This design was run with a modified .lib file in place of the original IHP SG13G2 PDK's. Gate delays, capacitances and power were changed (see the excerpt below), so these are not the results of the original IHP SG13G2. The PDK's .lef, .gds and wire RC files are unchanged.

`src/rtl/mem_stage_access_unit.sv`:
```
// mem_stage_access_unit: MEM-stage lw/lh/lb/sw/sh/sb access over a req/ack bus with pipeline stall.
// Define MEM_ACCESS_TIMEOUT_EN to abort a BUSY access after TIMEOUT_CYCLES cycles without Mem_Ack.
module mem_stage_access_unit #(
  parameter int ADDR_W = 32,
  parameter int TIMEOUT_CYCLES = 64
) (
  input  logic              Clock,
  input  logic              Reset_n,
  input  logic              R_Enable_In,
  input  logic              W_Enable_In,
  input  logic [1:0]        R_Width_In,
  input  logic [1:0]        W_Width_In,
  input  logic [ADDR_W-1:0] ALUResult_In,
  input  logic [31:0]       RegData2_In,
  output logic              Mem_Req,
  output logic              Mem_We,
  output logic [ADDR_W-1:0] Mem_Addr,
  output logic [31:0]       Mem_WData,
  output logic [3:0]        Mem_ByteEn,
  input  logic              Mem_Ack,
  input  logic [31:0]       Mem_RData,
  output logic [31:0]       Load_Data_Out,
  output logic              Stall,
  output logic              Access_Error
);
  localparam logic [1:0] IDLE = 2'd0, BUSY = 2'd1, DONE = 2'd2;
  if (TIMEOUT_CYCLES < 1) begin : g_bad_timeout
    $error("TIMEOUT_CYCLES must be positive");
  end
  logic [1:0] state;
  logic rd_q;
  logic [1:0] width_q, lo_q;
  logic [1:0] width, lo;
  logic any_en, illegal, legal, timeout;
  logic [3:0] byte_en;
  logic [31:0] wdata, rsh, ld_val;
  logic [15:0] rd_half;
  always_comb begin
    width = R_Enable_In ? R_Width_In : W_Width_In;
    lo = ALUResult_In[1:0];
    any_en = R_Enable_In | W_Enable_In;
    illegal = (R_Enable_In & W_Enable_In) | (width == 2'b11) |
              (width == 2'b01 & lo[0]) | (width == 2'b00 & lo != 2'b00);
    legal = any_en & ~illegal;
    Stall = (state == IDLE && legal) || state == BUSY;
    byte_en = (R_Enable_In || width == 2'b00) ? 4'b1111 :
              width == 2'b01 ? 4'b0011 << {lo[1], 1'b0} : 4'b0001 << lo;
    wdata = width == 2'b00 ? RegData2_In :
            width == 2'b01 ? {2{RegData2_In[15:0]}} : {4{RegData2_In[7:0]}};
    // Loads shift the addressed lane down to bit 0 before sign extension
    rsh = Mem_RData >> {lo_q, 3'b000};
    rd_half = lo_q[1] ? Mem_RData[31:16] : Mem_RData[15:0];
    ld_val = width_q == 2'b00 ? Mem_RData :
             width_q == 2'b01 ? {{16{rd_half[15]}}, rd_half} : {{24{rsh[7]}}, rsh[7:0]};
  end
`ifdef MEM_ACCESS_TIMEOUT_EN
  localparam int CW = $clog2(TIMEOUT_CYCLES + 1);
  logic [CW-1:0] cnt;
  always_ff @(posedge Clock or negedge Reset_n)
    if (!Reset_n) cnt <= '0;
    else cnt <= (state == BUSY && !Mem_Ack) ? cnt + 1'b1 : '0;
  assign timeout = state == BUSY && !Mem_Ack && cnt == CW'(TIMEOUT_CYCLES - 1);
`else
  assign timeout = 1'b0;
`endif
  always_ff @(posedge Clock or negedge Reset_n) begin
    if (!Reset_n) begin
      state <= IDLE;
      Mem_Req <= 1'b0;
      Mem_We <= 1'b0;
      Mem_Addr <= '0;
      Mem_WData <= '0;
      Mem_ByteEn <= '0;
      Load_Data_Out <= '0;
      Access_Error <= 1'b0;
      rd_q <= 1'b0;
      width_q <= '0;
      lo_q <= '0;
    end else begin
      Access_Error <= 1'b0;
      if (state == IDLE) begin
        if (legal) begin
          state <= BUSY;
          Mem_Req <= 1'b1;
          Mem_We <= W_Enable_In;
          Mem_Addr <= {ALUResult_In[ADDR_W-1:2], 2'b00};
          Mem_WData <= wdata;
          Mem_ByteEn <= byte_en;
          rd_q <= R_Enable_In;
          width_q <= width;
          lo_q <= lo;
        end else if (any_en) Access_Error <= 1'b1;
      end else if (state == BUSY) begin
        if (Mem_Ack || timeout) begin
          state <= DONE;
          Mem_Req <= 1'b0;
          Access_Error <= ~Mem_Ack;
          if (rd_q) Load_Data_Out <= Mem_Ack ? ld_val : 32'd0;
        end
      end else state <= IDLE;
    end
  end
endmodule

```
`config.mk`:
```
export PLATFORM = ihp-sg13g2
export DESIGN_NAME = mem_stage_access_unit
export DESIGN_NICKNAME = d
export VERILOG_FILES = /design/src/rtl/mem_stage_access_unit.sv
export SDC_FILE = /design/constraint.sdc
export NUM_CORES = 1
export LEC_CHECK = 0
export BUFFER_PORTS_ARGS = -buffer_cell sg13g2_buf_4
export CAP_MARGIN = 30
export CORE_UTILIZATION = 40
export DETAILED_ROUTE_END_ITERATION = 8
export GPL_TIMING_DRIVEN = 0
export LIB_FILES = /design/modified/sg13g2_stdcell_typ_1p20V_25C.lib
export PLACE_DENSITY = 0.67
export SLEW_MARGIN = 0
export SYNTH_ARGS = -nofsm -noshare
export SYNTH_HDL_FRONTEND = slang
export SYNTH_SLANG_ARGS = --single-unit
```
`constraint.sdc`:
```
create_clock -name Clock -period 1.3 [get_ports Clock]
set_clock_uncertainty 0.2 [all_clocks]
set_input_delay 0.13 -clock Clock [delete_from_list [all_inputs] [get_ports Clock]]
set_output_delay 0.13 -clock Clock [all_outputs]
set_load 0.02 [all_outputs]
```
`ihp-sg13g2_excerpts/config.mk`:
```
# From ihp-sg13g2/config.mk (excerpt)
# The design's config.mk overrides what is set with ?=.
export DONT_USE_CELLS += \
sg13g2_lgcp_1 \
sg13g2_sighold \
sg13g2_slgcp_1 \
sg13g2_dfrbp_2
export CORE_MARGIN ?= 17.5
export PLACE_DENSITY ?= 0.65
export MIN_ROUTING_LAYER    ?= Metal2
export MAX_ROUTING_LAYER    ?= Metal5
```
`ihp-sg13g2_excerpts/tech.lef`:
```
# From ihp-sg13g2/lef/sg13g2_tech.lef (excerpt)
LAYER Metal2
  TYPE ROUTING ;
  DIRECTION VERTICAL ;
  PITCH 0.48 ;
  WIDTH 0.20 ;
END Metal2
LAYER Metal3
  TYPE ROUTING ;
  DIRECTION HORIZONTAL ;
  PITCH 0.42 ;
  WIDTH 0.20 ;
END Metal3
LAYER Metal4
  TYPE ROUTING ;
  DIRECTION VERTICAL ;
  PITCH 0.48 ;
  WIDTH 0.20 ;
END Metal4
LAYER Metal5
  TYPE ROUTING ;
  DIRECTION HORIZONTAL ;
  PITCH 0.42 ;
  WIDTH 0.20 ;
END Metal5
# From ihp-sg13g2/lef/sg13g2_stdcell.lef (excerpt)
SITE CoreSite
  CLASS CORE ;
  SIZE 0.48 BY 3.78 ;
END CoreSite
```
`ihp-sg13g2_excerpts/setRC.tcl`:
```
# From ihp-sg13g2/setRC.tcl (excerpt)
# Resistance in kohm and capacitance in pF, per um of wire. Final timing uses extracted values instead.
set_layer_rc -layer Metal2 -resistance 2.53519E-03 -capacitance 1.69121E-04
set_layer_rc -layer Metal3 -resistance 1.54329E-03 -capacitance 1.82832E-04
set_layer_rc -layer Metal4 -resistance 6.31424E-04 -capacitance 1.66454E-04
set_layer_rc -layer Metal5 -resistance 6.84051E-04 -capacitance 8.57431E-05
set_wire_rc -signal -resistance 2.07259E-03 -capacitance 1.73072E-04
set_wire_rc -clock -resistance 2.48603E-03 -capacitance 1.44812E-04
```
`ihp-sg13g2_excerpts/modified/cells.lib`:
```
/* modified .lib: these are not the original PDK's values */
/* Excerpt of the modified library that the flow read. Cells: for some kinds of gate, the type with
   the most instances after synthesis of the first run. Some cells of the worst setup path after
   synthesis of the first run are included. Delay tables are given for some arcs of that path, cut
   to the rows and columns near its slews and loads. Of an arc's conditions, only those that set its
   delay on the path are kept. The other tables are samples, cut to their first index points.
   Everything else is left out. */
/* /design/modified/sg13g2_stdcell_typ_1p20V_25C.lib (modified) */
library (sg13g2_stdcell_typ_1p20V_25C) {
  delay_model : table_lookup;
  capacitive_load_unit (1,pf);
  leakage_power_unit : "1pW";
  time_unit : "1ns";
  voltage_unit : "1V";
  nom_voltage : 1.2;
  power_lut_template (POWER_7x7ds1) {
    variable_1 : input_transition_time;
    variable_2 : total_output_net_capacitance;
  }
  lu_table_template (TIMING_DELAY_7x7ds1) {
    variable_1 : input_net_transition;
    variable_2 : total_output_net_capacitance;
  }
  power_lut_template (passive_POWER_7x1ds1) {
    variable_1 : input_transition_time;
  }
  cell (sg13g2_a22oi_1) {
    area : 10.8486;
    cell_leakage_power : 118.035;
    pin (Y) {
      direction : "output";
      function : "!((A1*A2)+(B1*B2))";
      max_capacitance : 0.3;
      timing () {
        related_pin : "A1";
        timing_sense : negative_unate;
        timing_type : combinational;
        cell_rise (TIMING_DELAY_7x7ds1) {
          index_1 ("0.0186, 0.0966, 0.174");
          index_2 ("0.001, 0.0234, 0.039");
          values ( \
            "0.0443417, 0.152151, 0.226108", \
            "0.067263, 0.179462, 0.253724", \
            "0.0808934, 0.202195, 0.277121" \
          );
        }
      }
    }
    pin (A1) {
      direction : "input";
      capacitance : 0.00263807;
    }
    pin (A2) {
      direction : "input";
      capacitance : 0.00263134;
    }
    pin (B1) {
      direction : "input";
      capacitance : 0.00258219;
    }
    pin (B2) {
      direction : "input";
      capacitance : 0.00256308;
    }
  }
  cell (sg13g2_and2_1) {
    area : 9.072;
    cell_leakage_power : 149.995;
    pin (X) {
      direction : "output";
      function : "(A*B)";
      max_capacitance : 0.3;
      timing () {
        related_pin : "A";
        timing_sense : positive_unate;
        timing_type : combinational;
        cell_rise (TIMING_DELAY_7x7ds1) {
          index_1 ("0.0186, 0.0966, 0.174");
          index_2 ("0.001, 0.0234");
          values ( \
            "0.0729272, 0.14859", \
            "0.108336, 0.18507", \
            "0.131572, 0.209215" \
          );
        }
      }
    }
    pin (A) {
      direction : "input";
      capacitance : 0.00205947;
    }
    pin (B) {
      direction : "input";
      capacitance : 0.00205426;
    }
  }
  cell (sg13g2_buf_1) {
    area : 7.2576;
    cell_leakage_power : 124.658;
    pin (X) {
      direction : "output";
      function : "A";
      max_capacitance : 0.3;
    }
    pin (A) {
      direction : "input";
      capacitance : 0.00208232;
    }
  }
  cell (sg13g2_buf_4) {
    area : 14.5152;
    pin (X) {
      direction : "output";
      function : "A";
      max_capacitance : 1.2;
      timing () {
        related_pin : "A";
        timing_sense : positive_unate;
        timing_type : combinational;
        cell_rise (TIMING_DELAY_7x7ds1) {
          index_1 ("0.0966, 0.174");
          index_2 ("0.001, 0.0936");
          values ( \
            "0.0675372, 0.113612", \
            "0.0852414, 0.1328" \
          );
        }
      }
    }
    pin (A) {
      direction : "input";
      capacitance : 0.00340598;
    }
  }
  cell (sg13g2_dfrbpq_1) {
    area : 48.9888;
    cell_leakage_power : 474.78;
    pin (Q) {
      direction : "output";
      function : "IQ";
      max_capacitance : 0.3;
      timing () {
        related_pin : "CLK";
        timing_sense : non_unate;
        timing_type : rising_edge;
        cell_rise (TIMING_DELAY_7x7ds1) {
          index_1 ("0.0186, 0.0966");
          index_2 ("0.001, 0.0234");
          values ( \
            "0.139118, 0.197185", \
            "0.172556, 0.231135" \
          );
        }
      }
    }
    pin (CLK) {
      direction : "input";
      capacitance : 0.0026312;
      internal_power () {
        rise_power (passive_POWER_7x1ds1) {
          index_1 ("0.0186, 0.0966, 0.174");
          values ( \
            "0.0173435, 0.016737, 0.0167784" \
          );
        }
      }
    }
    pin (D) {
      direction : "input";
      capacitance : 0.00134864;
    }
    pin (RESET_B) {
      direction : "input";
      capacitance : 0.00483233;
    }
    ff (IQ,IQN) {
      clear : "RESET_B'";
      clocked_on : "CLK";
      next_state : "D";
    }
  }
  cell (sg13g2_inv_1) {
    area : 5.4432;
    cell_leakage_power : 44.1022;
    pin (Y) {
      direction : "output";
      function : "!(A)";
      max_capacitance : 0.3;
      timing () {
        related_pin : "A";
        timing_sense : negative_unate;
        timing_type : combinational;
        cell_rise (TIMING_DELAY_7x7ds1) {
          index_1 ("0.0186, 0.0966");
          index_2 ("0.001, 0.0234");
          values ( \
            "0.0195365, 0.0806521", \
            "0.0378417, 0.12101" \
          );
        }
      }
    }
    pin (A) {
      direction : "input";
      capacitance : 0.00226529;
    }
  }
  cell (sg13g2_mux2_1) {
    area : 18.144;
    cell_leakage_power : 248.802;
    pin (X) {
      direction : "output";
      function : "(!S*A0)+(S*A1)";
      max_capacitance : 0.3;
      timing () {
        related_pin : "A0";
        timing_sense : positive_unate;
        timing_type : combinational;
        cell_fall (TIMING_DELAY_7x7ds1) {
          index_1 ("0.0186, 0.0966");
          index_2 ("0.001, 0.0234");
          values ( \
            "0.0612268, 0.108118", \
            "0.0811333, 0.128712" \
          );
        }
      }
      timing () {
        related_pin : "S";
        timing_sense : negative_unate;
        timing_type : combinational;
        when : "(A0 * !A1)";
        cell_rise (TIMING_DELAY_7x7ds1) {
          index_1 ("0.0186, 0.0966");
          index_2 ("0.001, 0.0234");
          values ( \
            "0.0728041, 0.116427", \
            "0.0937837, 0.137472" \
          );
        }
        cell_fall (TIMING_DELAY_7x7ds1) {
          index_1 ("0.0186, 0.0966, 0.174");
          index_2 ("0.001, 0.0234, 0.039");
          values ( \
            "0.0873224, 0.128951, 0.151711", \
            "0.108355, 0.149938, 0.172775", \
            "0.121758, 0.163266, 0.186197" \
          );
        }
      }
      internal_power () {
        related_pin : "S";
        rise_power (POWER_7x7ds1) {
          index_1 ("0.0186, 0.0966, 0.174");
          index_2 ("0.001, 0.0234, 0.039");
          values ( \
            "0.0172459, 0.017969, 0.0180213", \
            "0.0170723, 0.0177588, 0.0178697", \
            "0.017013, 0.017565, 0.017682" \
          );
        }
      }
    }
    pin (A0) {
      direction : "input";
      capacitance : 0.00197419;
    }
    pin (A1) {
      direction : "input";
      capacitance : 0.00204807;
    }
    pin (S) {
      direction : "input";
      capacitance : 0.00358572;
    }
  }
  cell (sg13g2_nand2_1) {
    area : 7.2576;
    cell_leakage_power : 121.868;
    pin (Y) {
      direction : "output";
      function : "!(A*B)";
      max_capacitance : 0.3;
      timing () {
        related_pin : "A";
        timing_sense : negative_unate;
        timing_type : combinational;
        cell_rise (TIMING_DELAY_7x7ds1) {
          index_1 ("0.0186, 0.0966");
          index_2 ("0.001, 0.0234, 0.039");
          values ( \
            "0.01772, 0.067751, 0.101475", \
            "0.0340904, 0.10102, 0.135947" \
          );
        }
      }
      internal_power () {
        related_pin : "B";
        rise_power (POWER_7x7ds1) {
          index_1 ("0.0186, 0.0966, 0.174");
          index_2 ("0.001, 0.0234, 0.039");
          values ( \
            "0.00333758, 0.00359002, 0.00354779", \
            "0.00307656, 0.0033571, 0.003366", \
            "0.00327562, 0.00325159, 0.00331508" \
          );
        }
      }
    }
    pin (A) {
      direction : "input";
      capacitance : 0.00271277;
    }
    pin (B) {
      direction : "input";
      capacitance : 0.00279943;
    }
  }
  cell (sg13g2_nor2b_1) {
    area : 9.072;
    cell_leakage_power : 92.4832;
    pin (Y) {
      direction : "output";
      function : "!(A+!B_N)";
      max_capacitance : 0.3;
    }
    pin (A) {
      direction : "input";
      capacitance : 0.00298195;
    }
    pin (B_N) {
      direction : "input";
      capacitance : 0.00231125;
    }
  }
  cell (sg13g2_nor4_2) {
    area : 21.7728;
    pin (Y) {
      direction : "output";
      function : "!(A+B+C+D)";
      max_capacitance : 0.6;
      timing () {
        related_pin : "C";
        timing_sense : negative_unate;
        timing_type : combinational;
        cell_rise (TIMING_DELAY_7x7ds1) {
          index_1 ("0.0186, 0.0966");
          index_2 ("0.001, 0.0468, 0.078");
          values ( \
            "0.0924045, 0.370171, 0.556457", \
            "0.116317, 0.396555, 0.583405" \
          );
        }
      }
    }
    pin (A) {
      direction : "input";
      capacitance : 0.00587406;
    }
    pin (B) {
      direction : "input";
      capacitance : 0.0058315;
    }
    pin (C) {
      direction : "input";
      capacitance : 0.0057855;
    }
    pin (D) {
      direction : "input";
      capacitance : 0.00564465;
    }
  }
  cell (sg13g2_o21ai_1) {
    area : 9.072;
    cell_leakage_power : 115.242;
    pin (Y) {
      direction : "output";
      function : "!((A1+A2)*B1)";
      max_capacitance : 0.3;
      timing () {
        related_pin : "A2";
        timing_sense : negative_unate;
        timing_type : combinational;
        cell_fall (TIMING_DELAY_7x7ds1) {
          index_1 ("0.0186, 0.0966");
          index_2 ("0.001, 0.0234");
          values ( \
            "0.0287054, 0.0975813", \
            "0.0456729, 0.123181" \
          );
        }
      }
    }
    pin (A1) {
      direction : "input";
      capacitance : 0.00236009;
    }
    pin (A2) {
      direction : "input";
      capacitance : 0.00233842;
    }
    pin (B1) {
      direction : "input";
      capacitance : 0.00224674;
    }
  }
  cell (sg13g2_or2_1) {
    area : 9.072;
    cell_leakage_power : 163.151;
    pin (X) {
      direction : "output";
      function : "(A+B)";
      max_capacitance : 0.3;
      timing () {
        related_pin : "A";
        timing_sense : positive_unate;
        timing_type : combinational;
        cell_rise (TIMING_DELAY_7x7ds1) {
          index_1 ("0.0186, 0.0966");
          index_2 ("0.001, 0.0234");
          values ( \
            "0.0349474, 0.0758514", \
            "0.0579888, 0.0992174" \
          );
        }
      }
    }
    pin (A) {
      direction : "input";
      capacitance : 0.00254281;
    }
    pin (B) {
      direction : "input";
      capacitance : 0.00236603;
    }
  }
  cell (sg13g2_tielo) {
    area : 7.2576;
    cell_leakage_power : 49.1708;
    pin (L_LO) {
      direction : "output";
      function : "0";
    }
  }
  cell (sg13g2_xnor2_1) {
    area : 14.5152;
    cell_leakage_power : 149.971;
    pin (Y) {
      direction : "output";
      function : "!(A^B)";
      max_capacitance : 0.3;
      timing () {
        related_pin : "A";
        timing_sense : non_unate;
        timing_type : combinational;
        cell_rise (TIMING_DELAY_7x7ds1) {
          index_1 ("0.0186, 0.0966, 0.174");
          index_2 ("0.001, 0.0234, 0.039");
          values ( \
            "0.0587478, 0.201328, 0.298455", \
            "0.0884928, 0.23607, 0.333589", \
            "0.106971, 0.266076, 0.364438" \
          );
        }
      }
    }
    pin (A) {
      direction : "input";
      capacitance : 0.00382282;
    }
    pin (B) {
      direction : "input";
      capacitance : 0.00346005;
    }
  }
}
```
(results with the modified .lib)
### The excerpt's cells in the synthesized netlist of the first run

Cells by type:

| cell | count | area (µm²) |
|---|---|---|
| mux2_1 | 116 | 2104.7 |
| dfrbpq_1 | 108 | 5290.8 |
| nand2_1 | 36 | 261.3 |
| o21ai_1 | 28 | 254.0 |
| a22oi_1 | 23 | 249.5 |
| inv_1 | 22 | 119.8 |
| buf_1 | 16 | 116.1 |
| nor2b_1 | 9 | 81.6 |
| and2_1 | 3 | 27.2 |
| buf_4 | 2 | 29.0 |
| nor4_2 | 1 | 21.8 |
| xnor2_1 | 1 | 14.5 |
| or2_1 | 1 | 9.1 |
| tielo | 1 | 7.3 |
| other types (11) | 41 | 560.6 |
| all cells | 408 | 9147.3 |

### Cell delays on the worst setup path before layout of the first run

No wires, ideal clock.

| launch | value |
|---|---|
| path type | input-to-reg |
| input arrival | 0.1300 ns |

Arcs:

| cell | pins | transitions | slew at the input (ns) | load capacitance (pF) | cell delay (ns) |
|---|---|---|---|---|---|
| buf_8 | A to X | fall to fall | 0.0000 | 0.0252 | 0.0376 |
| mux2_1 | S to X | fall to rise | 0.0146 | 0.0096 | 0.0884 |
| o21ai_1 | A2 to Y | rise to fall | 0.0350 | 0.0019 | 0.0352 |
| mux2_1 | A0 to X | fall to fall | 0.0245 | 0.0112 | 0.0841 |
| nor4_2 | C to Y | fall to rise | 0.0368 | 0.0060 | 0.1284 |
| buf_4 | A to X | rise to rise | 0.1197 | 0.0626 | 0.1037 |
| buf_8 | A to X | rise to rise | 0.0479 | 0.0362 | 0.0503 |
| mux2_1 | S to X | rise to fall | 0.0196 | 0.0014 | 0.0882 |

| end of the path | value |
|---|---|
| data arrival time | 0.7460 ns |
| data required time | 0.9952 ns |
| slack | 0.2492 ns |

(results with the modified .lib)
==> insert_results.sql, run 1 <==
INSERT INTO impl_metrics (metric_group, metric, value, unit) VALUES
('run_status', 'outcome', 'complete, but fails checks', ''),
('run_status', 'violated_checks', 'max-fanout violations', ''),
('drt', 'drt_pass1_iterations', '4', ''),
('worst_setup_path', 'critical_path_peak_fanout', '8', ''),
('global_routing', 'globalRoute.totalOverflow', '0', ''),
('floorplan', 'die-height', '186', 'microns'),
('floorplan', 'dieWidth', '186', 'microns'),
('sta', 'fin_crit_sh', '96.7', '%'),
('clock_tree', 'tritoncts', 'built', ''),
('floorplan', 'well_tap_cell_count', '0', ''),
('yosys', 'yosys.cell_types.count', '25', ''),
('drt', 'metal3_wirelength', '10500', 'microns'),
('yosys', 'synth_seq_area_share', '57.8', '%'),
('global_routing', 'grt_max_degree', '17', ''),
('clock_tree', 'htree_levels', '4', ''),
('floorplan', 'die_area', '34700', 'sq um'),
('clock_tree', 'tritoncts.num_buffers', '17', ''),
('final_layout', 'nets', '889', ''),
('final_layout', 'final_core_utilization', '67.6', '%'),
('clock_tree', 'tritoncts_num_sinks', '108', ''),
('yosys', 'ys_seq_elements', '108', ''),
('power', 'power.density_cell_area', '1490', 'nW/um^2'),
('yosys', 'synth_cell_area', '9150', 'sq um'),
('sta', 'worst_pin_slew', '0.213', 'ns'),
('final_layout', 'leading_cell_type_in_the_layout_fill_and_taps_excluded', 'buf_4', ''),
('sta', 'hold-worst-slack', '0.0291', 'ns'),
('global_routing', 'first_global_vias', '4913', ''),
('clock_tree', 'clkTransAtPathRegs', '0.02', 'ns'),
('sta', 'clock.fmax', '795', 'MHz'),
('global_routing', 'grt_pass1_wl', '37600', 'microns'),
('clock_tree', 'cts_max_path_buffers', '2', ''),
('sta', 'final_max_slew_viol_count', '0', ''),
('worst_setup_path', 'critical_path.slowest_cell', 'dlygate4sd3_1', ''),
('yosys', 'synth_warnings', '1', ''),
('floorplan', 'ioPinCount', '209', ''),
('global_routing', 'global_routing_usage_summed_across_all_routing_layers', '9.79', '%'),
('floorplan', 'core.rowCount', '39', ''),
('global_routing', 'grt_antenna_before_repair', '0', ''),
('sta', 'timing.final.setup_violations', '0', ''),
('floorplan', 'starting_density', '41.2', '%'),
('worst_setup_path', 'delay_contributed_by_the_slowest_stage_of_the_critical_path', '0.24', 'ns'),
('final_layout', 'diodes', '0', ''),
('drt', 'drt-vias-per-instance', '5.78', ''),
('sta', 'final.setup.worst_slack', '0.0428', 'ns'),
('worst_setup_path', 'reg2reg_slack', '0.04', 'ns'),
('yosys', 'ys.flop_type', 'dfrbpq_1', ''),
('worst_setup_path', 'critical_path_required', '1.16', 'ns'),
('final_layout', 'layout-drive-gt1-share', '31.7', '%'),
('drt', 'wl', '25200', 'microns'),
('clock_tree', 'cts_root_buf', 'buf_8', ''),
('worst_setup_path', 'timing.critical_path.to_type', 'register', ''),
('sta', 'final_hold_viol_count', '0', ''),
('drt', 'metal4RoutedLength', '897', 'microns'),
('sta', 'rsz0062_at_grt', 'false', ''),
('final_layout', 'n_fill_cell', '950', ''),
('worst_setup_path', 'critical-path-top-cell-by-count', 'buf_1', ''),
('drt', 'first_drt_iteration_drcs', '237', ''),
('worst_setup_path', 'critical_path.startpoint_type', 'register', ''),
('sta', 'period_needed', '1.26', 'ns'),
('placed_design', 'gp_congestion', '0.550', ''),
('drt', 'drtAntennaViolNets', '0', ''),
('placed_design', 'dp_hpwl', '18900', 'microns'),
('worst_setup_path', 'path_cells', 'buf_1 > nand2_1 > buf_1 > buf_2 > and2_1 > buf_1 > a221oi_1 > dlygate4sd3_1 > o21ai_1', ''),
('yosys', 'count_of_mapped_cells_out_of_synthesis', '408', ''),
('drt', 'via_count', '4542', ''),
('sta', 'fanout_violations', '1', ''),
('clock_tree', 'clkLatencyLatePin', '0.16', 'ns'),
('drt', 'wl_metal2', '13800', 'microns'),
('power', 'peakVddDrop', '23.6', 'mV'),
('worst_setup_path', 'cp_data_arrival_time', '1.12', 'ns'),
('placed_design', 'detailedPlace.worstSlack', '-0.161', 'ns'),
('power', 'power_leakage', '583', 'nW'),
('final_layout', 'layout_common_cells', 'buf_4 (207), mux2_1 (116), dlygate4sd3_1 (109)', ''),
('worst_hold_path', 'min-delay-path-class', 'in -> reg', ''),
('drt', 'drcViolationCount', '0', ''),
('floorplan', 'core', '22200', 'sq um'),
('run', 'drv_cap', '0', ''),
('yosys', 'syn_area_per_cell', '22.4', 'sq um'),
('final_layout', 'areaGrowthSynthToFinish', '64.2', '%'),
('worst_setup_path', 'worstSetupPathType', 'reg -> reg', ''),
('placed_design', 'buffer_ports.inserted', '205', ''),
('drt', 'post_drt_wl_per_cell', '32.0', 'microns'),
('sta', 'timing.slew.headroom', '91.5', '%');
[sequential cells by signal (all words and copies together), names as in the netlist]
register and cells:
Mem_WData 32, width_q 2, Mem_Req 1, Mem_Addr 30, Mem_We 1, Access_Error 1, rd_q 1, Mem_ByteEn 4
state 2, lo_q 2, Load_Data_Out 32
[stage by stage]
| stage | power [mW] | instance area (sq um) | std cells | setup TNS, ns |
|---|---|---|---|---|
| floorplan | 14.0 | 9160 | 409 | 0 |
| global placement | 17.5 | 12100 | 614 | 0 |
| detailed placement | 17.7 | 12400 | 653 | -7.14 |
| CTS | 22.5 | 15000 | 783 | 0 |
| global route | 23.1 | 15000 | 786 | 0 |
| finish | 22.4 | 15000 | 786 | 0 |
[synthesized netlist by cell type (2+ instances only)]
library cell | instances | area [sq um]
a21o_1 | 3 | 38.1
buf_2 | 4 | 36.3
mux2_1 | 116 | 2100
buf_4 | 2 | 29.0
nor3_1 | 2 | 18.1
nand2_1 | 36 | 261
dfrbpq_1 | 108 | 5290
buf_8 | 8 | 189
o21ai_1 | 28 | 254
and2_1 | 3 | 27.2
a221oi_1 | 7 | 102
nor2b_1 | 9 | 81.6
nor2_1 | 5 | 36.3
inv_1 | 22 | 120
nand2b_1 | 8 | 72.6
buf_1 | 16 | 116
a22oi_1 | 23 | 250
[final timing paths]
path                                   from               end  cells past startpoint
min                         ALUResult_In[0]     Mem_ByteEn[0]                      4
min reg2reg                Load_Data_Out[1]  Load_Data_Out[1]                      2
max reg2reg                         lo_q[1]  Load_Data_Out[4]                      9
max in group asynchronous           Reset_n  Load_Data_Out[0]                      6
max                                 lo_q[1]  Load_Data_Out[4]                      9
min in group asynchronous           Reset_n        width_q[1]                      3
[per-layer routing]
layer	share of wire (%)	vias up	track usage, %
Metal5	0	-	0
Metal2	55	2142	25.5
Metal1	-	2271	-
Metal3	42	129	14.7
Metal4	3.6	0	0.142
[cell families after synthesis]
group	share of synthesized area, %
other cells	0.0793
xor+xnor	0.159
simple gates	6.11
mux	23.4
compound gates	7.03
flops	57.8
buf+inv	5.36
[layout make-up]
cell class | count | area, sq um | share of cell area (%)
tie | 2 | 14.5 | 0.0967
buffer | 30 | 370 | 2.46
sequential | 108 | 5290 | 35.2
clock buffer | 21 | 786 | 5.23
multi-input combinational | 247 | 3370 | 22.4
timing repair buffer | 356 | 5070 | 33.8
inverter | 22 | 120 | 0.797
[what timing repair did]
item,4_1_cts,5_1_grt
resized for setup,3,4
pin swaps,1,2
setup buffers,1,2
setup endpoints to repair,9,10
hold buffers,108,1
hold endpoints to repair,106,1
[power breakdown]
| part | internal, mW | switching, mW | total (mW) |
|---|---|---|---|
| Combinational | 5.16 | 2.28 | 7.44 |
| Sequential | 10.2 | 0.524 | 10.8 |
| Clock | 3.32 | 0.915 | 4.23 |
[worst max-delay path: cells and delay by family, from the launching register on]
kind                   cells  cell delay, ns
DFF                        1            0.14
buffers and inverters      5            0.54
and+or+nand+nor            2            0.13
AOI/OAI and AO/OA          2            0.16
(Power assumes the default switching activity.)
==> run 2: changes to the inputs <==
--- a/config.mk
+++ b/config.mk
@@ -7,11 +7,14 @@
 export LEC_CHECK = 0
 export BUFFER_PORTS_ARGS = -buffer_cell sg13g2_buf_4
 export CAP_MARGIN = 30
-export CORE_UTILIZATION = 40
+export CELL_PAD_IN_SITES_DETAIL_PLACEMENT = 1
+export CELL_PAD_IN_SITES_GLOBAL_PLACEMENT = 2
+export CORE_UTILIZATION = 34
+export CTS_CLUSTER_SIZE = 6
 export DETAILED_ROUTE_END_ITERATION = 8
 export GPL_TIMING_DRIVEN = 0
 export LIB_FILES = /design/modified/sg13g2_stdcell_typ_1p20V_25C.lib
-export PLACE_DENSITY = 0.67
+export PLACE_DENSITY_LB_ADDON = 0.1
 export SLEW_MARGIN = 0
 export SYNTH_ARGS = -nofsm -noshare
 export SYNTH_HDL_FRONTEND = slang
(results with the modified .lib)
==> insert_results.sql, run 2 (synthesis gave the netlist of run 1 again) <==
INSERT INTO impl_metrics (metric_group, metric, value, unit) VALUES
('run_status', 'outcome', 'complete, but fails checks', ''),
('run_status', 'violated_checks', 'max-fanout violations', ''),
('clock_tree', 'tritoncts.num_buffers', '17', ''),
('worst_setup_path', 'reg2reg_slack', '0.08', 'ns'),
('worst_hold_path', 'min-delay-path-class', 'in -> reg', ''),
('worst_setup_path', 'delay_contributed_by_the_slowest_stage_of_the_critical_path', '0.17', 'ns'),
('final_layout', 'leading_cell_type_in_the_layout_fill_and_taps_excluded', 'buf_4', ''),
('drt', 'metal4RoutedLength', '239', 'microns'),
('sta', 'clock.fmax', '819', 'MHz'),
('final_layout', 'diodes', '0', ''),
('global_routing', 'globalRoute.totalOverflow', '0', ''),
('power', 'power_leakage', '751', 'nW'),
('sta', 'fanout_violations', '1', ''),
('drt', 'drtAntennaViolNets', '0', ''),
('floorplan', 'core', '26600', 'sq um'),
('clock_tree', 'tritoncts_num_sinks', '108', ''),
('floorplan', 'dieWidth', '199', 'microns'),
('sta', 'timing.final.setup_violations', '0', ''),
('clock_tree', 'cts_max_path_buffers', '2', ''),
('worst_setup_path', 'cp_num_buf_inv', '5', ''),
('drt', 'drcViolationCount', '0', ''),
('sta', 'worst_pin_slew', '0.312', 'ns'),
('global_routing', 'first_global_vias', '5111', ''),
('global_routing', 'grt_max_degree', '17', ''),
('final_layout', 'final_core_utilization', '56.2', '%'),
('worst_setup_path', 'cp_data_arrival_time', '1.07', 'ns'),
('worst_setup_path', 'critical_path.startpoint_type', 'register', ''),
('sta', 'timing.slew.headroom', '87.5', '%'),
('global_routing', 'grt_pass1_wl', '39400', 'microns'),
('worst_setup_path', 'critical_path.slowest_cell', 'dfrbpq_2', ''),
('clock_tree', 'clkTransAtPathRegs', '0.02', 'ns'),
('worst_setup_path', 'critical_path_peak_fanout', '8', ''),
('worst_setup_path', 'critical_path.top_delay_family', 'buffers and inverters', ''),
('sta', 'final_hold_viol_count', '0', ''),
('floorplan', 'die-height', '199', 'microns'),
('power', 'power.density_cell_area', '1500', 'nW/um^2'),
('drt', 'metal3_wirelength', '12200', 'microns'),
('sta', 'hold-worst-slack', '0.00902', 'ns'),
('worst_hold_path', 'holdCritStartpoint', 'Mem_RData[7]', ''),
('clock_tree', 'tritoncts', 'built', ''),
('worst_setup_path', 'timing.critical_path.depth', '10', ''),
('clock_tree', 'cts_root_buf', 'buf_8', ''),
('clock_tree', 'htree_levels', '4', ''),
('worst_setup_path', 'cells_on_worst_reg2reg_path', '10', ''),
('worst_setup_path', 'critPathLaunch', 'state[0]', ''),
('floorplan', 'core.rowCount', '43', ''),
('final_layout', 'layout-drive-gt1-share', '31.9', '%'),
('global_routing', 'global_routing_usage_summed_across_all_routing_layers', '9.04', '%'),
('power', 'peakVddDrop', '16.3', 'mV'),
('sta', 'period_needed', '1.22', 'ns'),
('placed_design', 'gp_congestion', '0.568', ''),
('floorplan', 'die_area', '39600', 'sq um'),
('worst_setup_path', 'path_cells', 'nor2b_2 > and2_2 > nand2_1 > buf_4 > buf_2 > a221oi_1 > buf_2 > buf_8 > buf_2 > a22oi_1', ''),
('drt', 'drt_pass1_iterations', '4', ''),
('drt', 'maxUsedRoutingLayer', 'Metal4', ''),
('clock_tree', 'clkLatencyLatePin', '0.16', 'ns'),
('run', 'drv_cap', '0', ''),
('worst_setup_path', 'worstSetupPathType', 'reg -> reg', ''),
('final_layout', 'areaGrowthSynthToFinish', '63.3', '%'),
('worst_setup_path', 'worstReg2RegStart', 'state[0]', ''),
('worst_setup_path', 'worstReg2RegEnd', 'Load_Data_Out[23]', ''),
('worst_setup_path', 'critical_path_required', '1.15', 'ns'),
('drt', 'via_count', '4329', ''),
('drt', 'first_drt_iteration_drcs', '126', ''),
('worst_setup_path', 'timing.critical_path.to_type', 'register', ''),
('drt', 'post_drt_wl_per_cell', '34.0', 'microns'),
('sta', 'fin_crit_sh', '93.9', '%'),
('sta', 'final_max_slew_viol_count', '0', ''),
('floorplan', 'well_tap_cell_count', '0', ''),
('worst_setup_path', 'critical-path-top-cell-by-count', 'buf_2', ''),
('placed_design', 'buffer_ports.inserted', '205', ''),
('final_layout', 'nets', '884', ''),
('final_layout', 'biggestRegsByFlops', 'Load_Data_Out: 32 flops, Mem_WData: 32 flops, Mem_Addr: 30 flops', ''),
('floorplan', 'starting_density', '34.4', '%'),
('drt', 'wl', '26600', 'microns'),
('drt', 'drt-vias-per-instance', '5.54', ''),
('final_layout', 'layout_common_cells', 'buf_4 (207), mux2_1 (116), dfrbpq_1 (107)', ''),
('worst_setup_path', 'worstSetupEndpoint', 'Load_Data_Out[23]', ''),
('floorplan', 'ioPinCount', '209', ''),
('global_routing', 'grt_antenna_before_repair', '0', ''),
('drt', 'wl_metal2', '14100', 'microns'),
('placed_design', 'dp_hpwl', '20600', 'microns');
run 2: cell types whose count changed in the layout (fill, tap and decap cells not counted):
| cell | delta |
|---|---|
| dlygate4sd3_1 | -4 |
| buf_2 | -1 |
| and2_2 | +1 |
| and2_1 | -1 |
| dfrbpq_1 | -1 |
| nor2b_1 | +1 |
| nor2b_2 | -1 |
| dfrbpq_2 | +1 |
run 2: layout make-up:
class	instances	area, sq um
fill	1588	11700
sequential	108	5290
timing repair buffer	351	5000
multi-input combinational	247	3370
clock buffer	21	786
buffer	30	370
inverter	22	120
tie	2	14.5
run 2: report_power, final:
group          internal [mW]  switching, mW
clock network           3.32          0.912
registers               10.2          0.514
logic                   5.06           2.30
run 2: tightest hold or removal path, stage by stage:
cell	delay [ns]
buf_4	0.04
mux2_1	0.07
o21ai_1	0.06
o21ai_1	0.04
run 2: what timing repair did:
| item | 4_1_cts | 5_1_grt |
|---|---|---|
| hold buffers | 105 | 0 |
| setup buffers | 1 | 1 |
| endpoints found under the setup margin | 11 | 16 |
| pin swaps | 0 | 1 |
| gates resized for setup | 4 | 3 |
| hold endpoints to repair | 104 | 0 |
run 2: layer usage:
metal | GRT usage [%] | vias to the layer above
Metal2 | 21.7 | 2032
Metal4 | 0.0895 | 0
Metal1 | - | 2264
Metal3 | 15.0 | 33
Metal5 | 0 | -
run 2: how the worst min path moves through the flow:
| stage | to | slack, ns | depth (start not counted) |
|---|---|---|---|
| 4_1_cts | Mem_ByteEn[0] | 0.003 | 4 |
| 2_1_floorplan | Load_Data_Out[15] | 0.009 | 2 |
| 3_3_place_gp | Load_Data_Out[4] | 0.03 | 2 |
| 3_5_place_dp | Load_Data_Out[4] | 0.03 | 2 |
| 6_report | Load_Data_Out[7] | 0.009 | 4 |
| 5_1_grt | Mem_ByteEn[0] | 0.004 | 4 |
run 2: through the flow:
step	setup TNS, ns	power (mW)	std cells	area, sq um	setup WS, ns
finish	0	22.3	781	14900	0.0792
global route	-0.206	23.0	781	14900	-0.0294
detailed placement	-8.44	17.8	653	12400	-0.178
CTS	0	22.5	780	14900	0.0145
floorplan	0	14.0	409	9160	0.249
global placement	0	17.6	614	12100	0.143
==> run 3: changes to the inputs <==
==> constraint.sdc (replaced) <==
create_clock -name Clock -period 1.4 [get_ports Clock]
set_clock_uncertainty 0.2 [all_clocks]
set_input_delay 0.14 -clock Clock [delete_from_list [all_inputs] [get_ports Clock]]
set_output_delay 0.14 -clock Clock [all_outputs]
set_load 0.02 [all_outputs]
(results with the modified .lib)
==> insert_results.sql, run 3 (synthesis gave the netlist of run 1 again) <==
INSERT INTO impl_metrics (metric_group, metric, value, unit) VALUES
('run_status', 'outcome', 'complete, but fails checks', ''),
('run_status', 'violated_checks', 'max-fanout violations', ''),
('worst_setup_path', 'path_cells', 'buf_1 > nand2_1 > buf_1 > buf_2 > and2_1 > buf_1 > a221oi_1 > dlygate4sd3_1 > o21ai_1', ''),
('final_layout', 'leading_cell_type_in_the_layout_fill_and_taps_excluded', 'buf_4', ''),
('final_layout', 'nets', '880', ''),
('final_layout', 'areaGrowthSynthToFinish', '62.8', '%'),
('worst_setup_path', 'cp_data_arrival_time', '1.22', 'ns'),
('worst_setup_path', 'critical_path_peak_fanout', '8', ''),
('placed_design', 'dp_hpwl', '20600', 'microns'),
('power', 'power.density_cell_area', '1400', 'nW/um^2'),
('worst_setup_path', 'delay_contributed_by_the_slowest_stage_of_the_critical_path', '0.25', 'ns'),
('sta', 'clock.fmax', '736', 'MHz'),
('drt', 'drtAntennaViolNets', '0', ''),
('final_layout', 'layout-drive-gt1-share', '31.9', '%'),
('clock_tree', 'tritoncts.num_buffers', '17', ''),
('sta', 'fanout_violations', '1', ''),
('floorplan', 'dieWidth', '199', 'microns'),
('worst_setup_path', 'worstReg2RegEnd', 'Load_Data_Out[0]', ''),
('clock_tree', 'clkLatencyLatePin', '0.16', 'ns'),
('global_routing', 'globalRoute.totalOverflow', '0', ''),
('sta', 'fin_crit_sh', '97.1', '%'),
('drt', 'post_drt_wl_per_cell', '34.2', 'microns'),
('worst_hold_path', 'min-delay-path-class', 'in -> reg', ''),
('drt', 'drt_pass1_iterations', '4', ''),
('global_routing', 'grt_pass1_wl', '39400', 'microns'),
('global_routing', 'grt_antenna_before_repair', '0', ''),
('floorplan', 'core', '26600', 'sq um'),
('worst_setup_path', 'critical_path.slowest_cell', 'dlygate4sd3_1', ''),
('sta', 'final_hold_viol_count', '0', ''),
('floorplan', 'core.rowCount', '43', ''),
('final_layout', 'layout_common_cells', 'buf_4 (207), mux2_1 (116), dfrbpq_1 (108)', ''),
('worst_setup_path', 'timing.critical_path.depth', '9', ''),
('clock_tree', 'cts_max_path_buffers', '2', ''),
('placed_design', 'placed_cell_area', '12400', 'sq um'),
('placed_design', 'buffer_ports.inserted', '205', ''),
('clock_tree', 'cts_root_buf', 'buf_8', ''),
('power', 'peakVddDrop', '15.1', 'mV'),
('floorplan', 'starting_density', '34.4', '%'),
('sta', 'worst_pin_slew', '0.213', 'ns'),
('final_layout', 'final_design_area_no_fill', '14900', 'sq um'),
('placed_design', 'gp_congestion', '0.568', ''),
('global_routing', 'first_global_vias', '5106', ''),
('sta', 'final_sum_of_negative_setup_slack', '0', 'ns'),
('worst_setup_path', 'cells_on_worst_reg2reg_path', '9', ''),
('run', 'drv_cap', '0', ''),
('drt', 'first_drt_iteration_drcs', '138', ''),
('drt', 'drt-vias-per-instance', '5.56', ''),
('worst_setup_path', 'reg2reg_slack', '0.04', 'ns'),
('power', 'power_leakage', '753', 'nW'),
('final_layout', 'biggestRegsByFlops', 'Load_Data_Out: 32 flops, Mem_WData: 32 flops, Mem_Addr: 30 flops', ''),
('worst_setup_path', 'timing.critical_path.to_type', 'register', ''),
('floorplan', 'well_tap_cell_count', '0', ''),
('worst_setup_path', 'critical_path.startpoint_type', 'register', ''),
('sta', 'period_needed', '1.36', 'ns'),
('worst_setup_path', 'cp_num_buf_inv', '5', ''),
('drt', 'via_count', '4320', ''),
('drt', 'wl', '26600', 'microns'),
('drt', 'metal4RoutedLength', '304', 'microns'),
('worst_setup_path', 'critical_path_required', '1.26', 'ns'),
('floorplan', 'ioPinCount', '209', ''),
('clock_tree', 'tritoncts_num_sinks', '108', ''),
('clock_tree', 'clkTransAtPathRegs', '0.02', 'ns'),
('sta', 'timing.slew.headroom', '91.5', '%'),
('clock_tree', 'htree_levels', '4', ''),
('sta', 'final_max_slew_viol_count', '0', ''),
('final_layout', 'diodes', '0', ''),
('worst_setup_path', 'worstSetupPathType', 'reg -> reg', ''),
('floorplan', 'die_area', '39600', 'sq um'),
('drt', 'metal3_wirelength', '12100', 'microns'),
('drt', 'drcViolationCount', '0', ''),
('worst_setup_path', 'worstSetupEndpoint', 'Load_Data_Out[0]', ''),
('clock_tree', 'tritoncts', 'built', ''),
('worst_setup_path', 'critPathLaunch', 'lo_q[1]', ''),
('drt', 'wl_metal2', '14200', 'microns'),
('global_routing', 'grt_max_degree', '17', ''),
('floorplan', 'die-height', '199', 'microns'),
('worst_setup_path', 'critical_path.top_delay_family', 'buffers and inverters', ''),
('global_routing', 'global_routing_usage_summed_across_all_routing_layers', '9.04', '%'),
('sta', 'timing.final.setup_violations', '0', ''),
('worst_setup_path', 'critical-path-top-cell-by-count', 'buf_1', ''),
('worst_setup_path', 'worstReg2RegStart', 'lo_q[1]', '');
-- run 3: cell types whose count changed in the layout (fill, tap and decap cells not counted) --
cell,before,now
dlygate4sd3_1,105,103
buf_1,53,52
buf_2,12,11
dfrbpq_1,107,108
dfrbpq_2,1,0
nor2b_1,8,7
nor2b_2,1,2
-- run 3: layout make-up --
type	count	area, sq um
inverters	22	120
plain buffers	30	370
multi-input cells	247	3370
flip-flops and latches	108	5290
tie cells	2	14.5
fillers	1583	11700
clock buffers	21	786
repair buffers	347	4950
-- run 3: worst register-to-register path: cells and delay by family, from the launching register on --
| family | cells | stage delay [ns] |
|---|---|---|
| flops | 1 | 0.14 |
| compound gates | 2 | 0.20 |
| buf+inv | 5 | 0.58 |
| simple gates | 2 | 0.14 |
-- run 3: how the worst min path moves through the flow --
stage	startpoint	endpoint	slack [ns]	cells after the start
after floorplan	Mem_RData[15]	Load_Data_Out[15]	0.02	2
after global placement	Load_Data_Out[4]	Load_Data_Out[4]	0.03	2
after detailed placement	Load_Data_Out[4]	Load_Data_Out[4]	0.03	2
after CTS	Mem_RData[13]	Load_Data_Out[13]	0.002	4
final	Mem_RData[13]	Load_Data_Out[13]	0.01	4
after global routing	R_Enable_In	Mem_ByteEn[2]	0.003	4
-- run 3: where the power goes --
part	internal, mW	switching (mW)
combinational	4.83	2.14
clock	3.08	0.854
sequential	9.51	0.480
total	17.4	3.48
-- run 3: through the flow --
| stage | worst slack [ns] | hold slack, ns | utilization (%) | power, mW | cells |
|---|---|---|---|---|---|
| finish | 0.0409 | 0.0128 | 56.0 | 20.9 | 777 |
| detailed placement | -0.0879 | 0.0313 | 46.7 | 16.5 | 653 |
| CTS | 0.0391 | 0.00240 | 55.9 | 21.0 | 777 |
| floorplan | 0.339 | 0.0190 | - | 13.0 | 409 |
| global route | -0.00582 | 0.00273 | 56.0 | 21.5 | 777 |
| global placement | 0.233 | 0.0283 | 45.6 | 16.3 | 614 |
-- run 3: timing repair --
action                                  in CTS  in global routing
hold buffers                               103                  0
pin swaps                                    0                  1
endpoints found under the setup margin       1                 12
resized for setup                            1                  5
setup buffers                                0                  0
hold endpoints to repair                   103                  0
-- run 3: metal layers --
metal / vias to the layer above / part of all wire (%) / GRT usage [%]
Metal5: - / 0 / 0
Metal1: 2255 / - / -
Metal2: 2017 / 53 / 21.8
Metal3: 48 / 46 / 15.0
Metal4: 0 / 1.1 / 0.0895
